### src/rtl/fifo_pkg.sv
// fifo_pkg: default FIFO geometry shared by the FIR datapath stages.
package fifo_pkg;
  localparam int FIFO_DATA_WIDTH = 32;
  localparam int FIFO_ADDR_WIDTH = 7;
endpackage

### src/rtl/fifo_ram.sv
// fifo_ram: DEPTH x DATA_WIDTH storage, one write port and one registered read port.
module fifo_ram
  import fifo_pkg::*;
#(
  parameter int DATA_WIDTH = FIFO_DATA_WIDTH,
  parameter int ADDR_WIDTH = FIFO_ADDR_WIDTH
) (
  input  logic                  clk,
  input  logic                  reset,
  input  logic                  we,
  input  logic [ADDR_WIDTH-1:0] waddr,
  input  logic [DATA_WIDTH-1:0] wdata,
  input  logic                  re,
  input  logic [ADDR_WIDTH-1:0] raddr,
  output logic [DATA_WIDTH-1:0] rdata
);
  localparam int DEPTH = 2 ** ADDR_WIDTH;
  logic [DATA_WIDTH-1:0] mem_q [DEPTH];
  logic [DATA_WIDTH-1:0] rdata_d, rdata_q;
  always_ff @(posedge clk) begin
    if (we) mem_q[waddr] <= wdata;
  end
  // A same-edge write to the read slot (full FIFO, write + pop) returns the old head.
  always_comb rdata_d = re ? mem_q[raddr] : rdata_q;
  always_ff @(posedge clk or posedge reset) begin
    if (reset) rdata_q <= '0;
    else       rdata_q <= rdata_d;
  end
  assign rdata = rdata_q;
endmodule

### src/rtl/fifo_sync_param.sv
// fifo_sync_param: single-clock FIFO with reserve threshold, nap reads, occupancy and sticky errors.
module fifo_sync_param
  import fifo_pkg::*;
#(
  parameter int DATA_WIDTH = FIFO_DATA_WIDTH,
  parameter int ADDR_WIDTH = FIFO_ADDR_WIDTH
) (
  input  logic                  clk,
  input  logic                  reset,
  input  logic [DATA_WIDTH-1:0] data_in,
  input  logic                  wr_valid,
  output logic                  wr_request,
  output logic                  full,
  input  logic [ADDR_WIDTH-1:0] reserve,
  input  logic                  rd_request,
  input  logic                  nap,
  output logic [DATA_WIDTH-1:0] data_out,
  output logic                  rd_valid,
  output logic                  empty,
  output logic [ADDR_WIDTH:0]   fifo_util,
  output logic                  overflow,
  output logic                  underflow,
  input  logic                  clear_err
);
  localparam logic [ADDR_WIDTH:0] DEPTH_C = {1'b1, {ADDR_WIDTH{1'b0}}};
  localparam logic [ADDR_WIDTH:0] ONE = {{ADDR_WIDTH{1'b0}}, 1'b1};
  logic [ADDR_WIDTH:0] wr_ptr_q, wr_ptr_d, rd_ptr_q, rd_ptr_d;
  logic [ADDR_WIDTH:0] count, count_d, space_d;
  logic wr_en, rd_en, pop;
  logic wr_request_q, wr_request_d, rd_valid_q, rd_valid_d;
  logic overflow_q, overflow_d, underflow_q, underflow_d;
  // A popping read frees the slot in the same edge, so a full FIFO still takes the write.
  always_comb begin
    count        = wr_ptr_q - rd_ptr_q;
    empty        = count == '0;
    full         = count == DEPTH_C;
    rd_en        = rd_request & !empty;
    pop          = rd_en & !nap;
    wr_en        = wr_valid & (!full | pop);
    wr_ptr_d     = wr_en ? wr_ptr_q + ONE : wr_ptr_q;
    rd_ptr_d     = pop ? rd_ptr_q + ONE : rd_ptr_q;
    count_d      = wr_ptr_d - rd_ptr_d;
    space_d      = DEPTH_C - count_d;
    wr_request_d = space_d > {1'b0, reserve};
    rd_valid_d   = rd_en;
    overflow_d   = (overflow_q & !clear_err) | (wr_valid & !wr_en);
    underflow_d  = (underflow_q & !clear_err) | (rd_request & empty);
  end
  always_ff @(posedge clk or posedge reset) begin
    if (reset) begin
      wr_ptr_q     <= '0;
      rd_ptr_q     <= '0;
      wr_request_q <= 1'b0;
      rd_valid_q   <= 1'b0;
      overflow_q   <= 1'b0;
      underflow_q  <= 1'b0;
    end else begin
      wr_ptr_q     <= wr_ptr_d;
      rd_ptr_q     <= rd_ptr_d;
      wr_request_q <= wr_request_d;
      rd_valid_q   <= rd_valid_d;
      overflow_q   <= overflow_d;
      underflow_q  <= underflow_d;
    end
  end
  fifo_ram #(.DATA_WIDTH(DATA_WIDTH), .ADDR_WIDTH(ADDR_WIDTH)) u_ram (
    .clk   (clk),
    .reset (reset),
    .we    (wr_en),
    .waddr (wr_ptr_q[ADDR_WIDTH-1:0]),
    .wdata (data_in),
    .re    (rd_en),
    .raddr (rd_ptr_q[ADDR_WIDTH-1:0]),
    .rdata (data_out)
  );
  assign fifo_util  = count;
  assign wr_request = wr_request_q;
  assign rd_valid   = rd_valid_q;
  assign overflow   = overflow_q;
  assign underflow  = underflow_q;
endmodule

### config.mk
export PLATFORM = ihp-sg13g2
export DESIGN_NAME = fifo_sync_param
export DESIGN_NICKNAME = d
export VERILOG_FILES = /design/src/rtl/fifo_pkg.sv /design/src/rtl/fifo_ram.sv /design/src/rtl/fifo_sync_param.sv
export SDC_FILE = /design/constraint.sdc
export NUM_CORES = 2
export LEC_CHECK = 0
export BUFFER_PORTS_ARGS = -buffer_cell sg13g2_buf_2
export CAP_MARGIN = 20
export CELL_PAD_IN_SITES_DETAIL_PLACEMENT = 1
export CELL_PAD_IN_SITES_GLOBAL_PLACEMENT = 1
export CORE_MARGIN = 24
export CORE_UTILIZATION = 55
export DETAILED_ROUTE_END_ITERATION = 6
export GPL_TIMING_DRIVEN = 0
export PLACE_DENSITY = 0.83
export SYNTH_ARGS = -nofsm -noshare
export SYNTH_HDL_FRONTEND = slang
export SYNTH_HIERARCHICAL = 1
export SYNTH_SLANG_ARGS = --single-unit
### constraint.sdc
create_clock -name clk -period 6.8 [get_ports clk]
set_clock_uncertainty 0.05 [all_clocks]
set_input_delay 0.34 -clock clk [delete_from_list [all_inputs] [get_ports clk]]
set_output_delay 0.34 -clock clk [all_outputs]
set_load 0.01 [all_outputs]
==> metrics.yaml <==
detailed_routing:
  avgRoutedWirePerCell_um: 86.83
  detail-route-antenna-nets: 0
  wl_metal3_um: 688700
  metal2_length_um: 581200
  route.detailed.drc: 0
  dr.pass1.iters: 6
  totalWireLength_um: 1664000
  via_per_inst: 8.062
  route.metal4.wl_um: 296400
  first_iter_violations: 24790
  vias: 154500
timing:
  grt_setup_unrepaired: "false"
  final-hold-violation-count: 0
  timing.final.crit_share: 0.9413
  drv_fanout: 18
  maxSlewHeadroom: 0.2123
  setup_viol: 0
  tns_ps: 0
  fmax_mhz: 156.2
  tightest_slew_ps: 1975
  drv_slew: 0
  fin_crit_ps: 6401
yosys:
  yosysWarnings: 4
  synth_commonest_cells: "mux2_1 (4,237), dfrbpq_1 (4,148), mux4_1 (1,002)"
  netlist_area_um2: 357600
  synth.distinct_cells: 43
  syn_inst: 12720
  synth-seq-area-share: 0.5682
  synth_area_leader_cell: "dfrbpq_1"
  synth_top_area_frac: 0.5682
  synth_area_per_cell_um2: 28.12
  synth.most_common_cell: "mux2_1"
  synth_area_leaders: "dfrbpq_1 (57%), mux2_1 (21%), mux4_1 (11%)"
  ys_ff_latch: 4148
  synth_flop_cell: "dfrbpq_1"
pwr:
  pwr-share-clk: 0.233
  p_int_mw: 68.57
  p_per_area_nw_per_um2: 233.5
  combinationalPowerShare: 0.363
  total_power_mw: 101.8
  p_leak_nw: 14860
  peakVddDrop_v: 0.01139
  pwr-share-seq: 0.403
  power.switching_mw: 33.18
  switching_share: 0.3261
worst_setup_path:
  arrival_ps: 6760
  ff2ff_path_depth: 16
  r2r_slack_ps: 400
  start_kind: "register"
  timing.rr.end: "u_ram/rdata[2]"
  critical_path.endpoint: "u_ram/rdata[2]"
  worst-path-max-fanout: 9
  crit_required_ps: 7160
  critical_path.reg2reg.startpoint: "rd_ptr_q[0]"
  cp-end-kind: "register"
  critPathLaunch: "rd_ptr_q[0]"
  crit_type: "register to register"
hold_path:
  whs_path_depth: 3
  hp-class: "input pin to register"
status:
  outcome: "complete, but fails checks"
  failed_checks: "fanout limit"
cells_and_area:
  areaGrowthSynthToFinish_pct: 21.89
  fin_area_um2: 435900
  drive_gt1_frac: 0.1058
  nets: 19100
global_route:
  overflow: 0
  grt_antenna_before_repair: 99
  first_global_vias: 139500
  grtUsageTotal: 0.2827
  grt_pass1_wl_um: 2012000
  grt_max_degree: 17
floorplanning:
  die_y_um: 854.4
  row_count: 212
  tap_cells: 0
  io_pins: 91
  fp.dieW_um: 854.4
  die-area_um2: 730000
  core_area_um2: 645800
  start_util: 0.5538
placement:
  dpl_cell_area_um2: 401800
  numPortBuffers: 58
  gp_congestion: 0.6579
  dpl.hpwl_um: 1367000
clocking:
  cts_root_buf: "buf_16"
  cts.clk_slew.worst_paths_ps: 30
  cts_made_buffers: 716
  clk_path_buf_depth: 5
  cts_setup_buffers: 0
  cts_tree: "done"
  cts_num_sinks: 4148
  insertion_delay_ps: 590
  htree_levels: 7
job:
  max_cap_viol_count: 0
cells in the final DEF, fill, tap and decap left out, drive strengths merged, types with 10 or more instances in the layout:
| cell | n |
|---|---|
| mux2 | 4238 |
| dfrbpq | 4148 |
| tiehi | 4096 |
| buf | 3688 |
| mux4 | 1002 |
| o21ai | 292 |
| nor2 | 249 |
| nand2 | 208 |
| nand2b | 202 |
| a22oi | 180 |
| a21oi | 126 |
| antennanp | 104 |
| a221oi | 94 |
| nand3 | 93 |
| nor3 | 78 |
| and2 | 54 |
| inv | 52 |
| nand4 | 47 |
| nor4 | 38 |
| nor2b | 36 |
| dlygate4sd3 | 32 |
| xnor2 | 23 |
| or2 | 18 |
| a21o | 14 |
| xor2 | 12 |
| and4 | 10 |
power by group through the flow:
stage	clock network (mW)	registers (mW)	logic (mW)
after global routing	24.2	41.2	35.6
after detailed placement	0	41.1	34.8
final	23.7	41.0	37.0
after global placement	0	41.0	29.8
after floorplan	0	40.4	15.6
after CTS	23.2	40.9	35.0
how the worst min path moves through the flow:
stage / from / to / slack (ps)
finish: data_in[19] / u_ram/mem_q[6][19] / 250
CTS: data_in[19] / u_ram/mem_q[56][19] / 20
floorplan: overflow / overflow / 240
global placement: overflow / overflow / 230
global route: data_in[19] / u_ram/mem_q[56][19] / 50
detailed placement: overflow / overflow / 240
per-stage QoR:
step	cells	utilization	hold WS [ps]	worst slack (ps)
6_report	19160	0.6749	245.2	399.4
5_1_grt	19070	0.6742	53.94	540.3
4_1_cts	19050	0.6737	19.85	700.0
3_5_place_dp	18290	0.6221	239.9	703.4
3_3_place_gp	16870	0.6006	227.9	1981
2_1_floorplan	16810	-	236.8	3880
state kept, by name, indices dropped and copies added, names as in the netlist:
signal,cells
underflow,1
u_ram/mem_q,4096
wr_ptr_q,8
rd_valid,1
u_ram/rdata,32
rd_ptr_q,8
overflow,1
wr_request,1
worst max-delay path, cell delays in order (launching register included):
cell and delay (ps):
dfrbpq_1 300, buf_16 140, buf_1 390, buf_8 230, buf_1 710, buf_8 320, buf_1 490, buf_8 270
buf_8 140, buf_1 590, buf_4 320, buf_1 780, nand2b_1 180, o21ai_1 130, a22oi_1 190, a221oi_1 710
a221oi_1 150
area by class of cell:
cell class	instances	area, um2
Antenna cell	104	566.1
Buffer	1478	22060
Clock buffer	723	32800
Clock inverter	1	10.89
Fill cell	33110	209900
Inverter	51	297.6
Multi-Input combinational cell	7040	132100
Sequential cell	4148	203200
Tie cell	4096	29730
Timing Repair Buffer	1519	15180
per-layer routing:
layer   track usage  part of all wire  vias to the layer above
Metal1            -                 -                    59990
Metal3       0.4350              0.41                    15150
Metal2       0.5268              0.35                    76570
Metal4       0.1334              0.18                     2758
Metal5      0.05032             0.059                        -
repair_timing:
item | CTS | global route
gates resized for setup | 0 | 0
hold buffers | 32 | 0
hold endpoints to repair | 134 | 0
kinds of logic after synthesis:
logic type | Yosys count | synth area share
and+or+nand+nor | 1059 | 0.02566
xor gates and xnor gates | 35 | 0.001421
AOI/OAI and AO/OA | 706 | 0.02039
DFF | 4148 | 0.5682
muxes | 5240 | 0.3218
buffers and inverters | 1529 | 0.06253
other | 1 | 0.00002029
(Power assumes the default switching activity.)
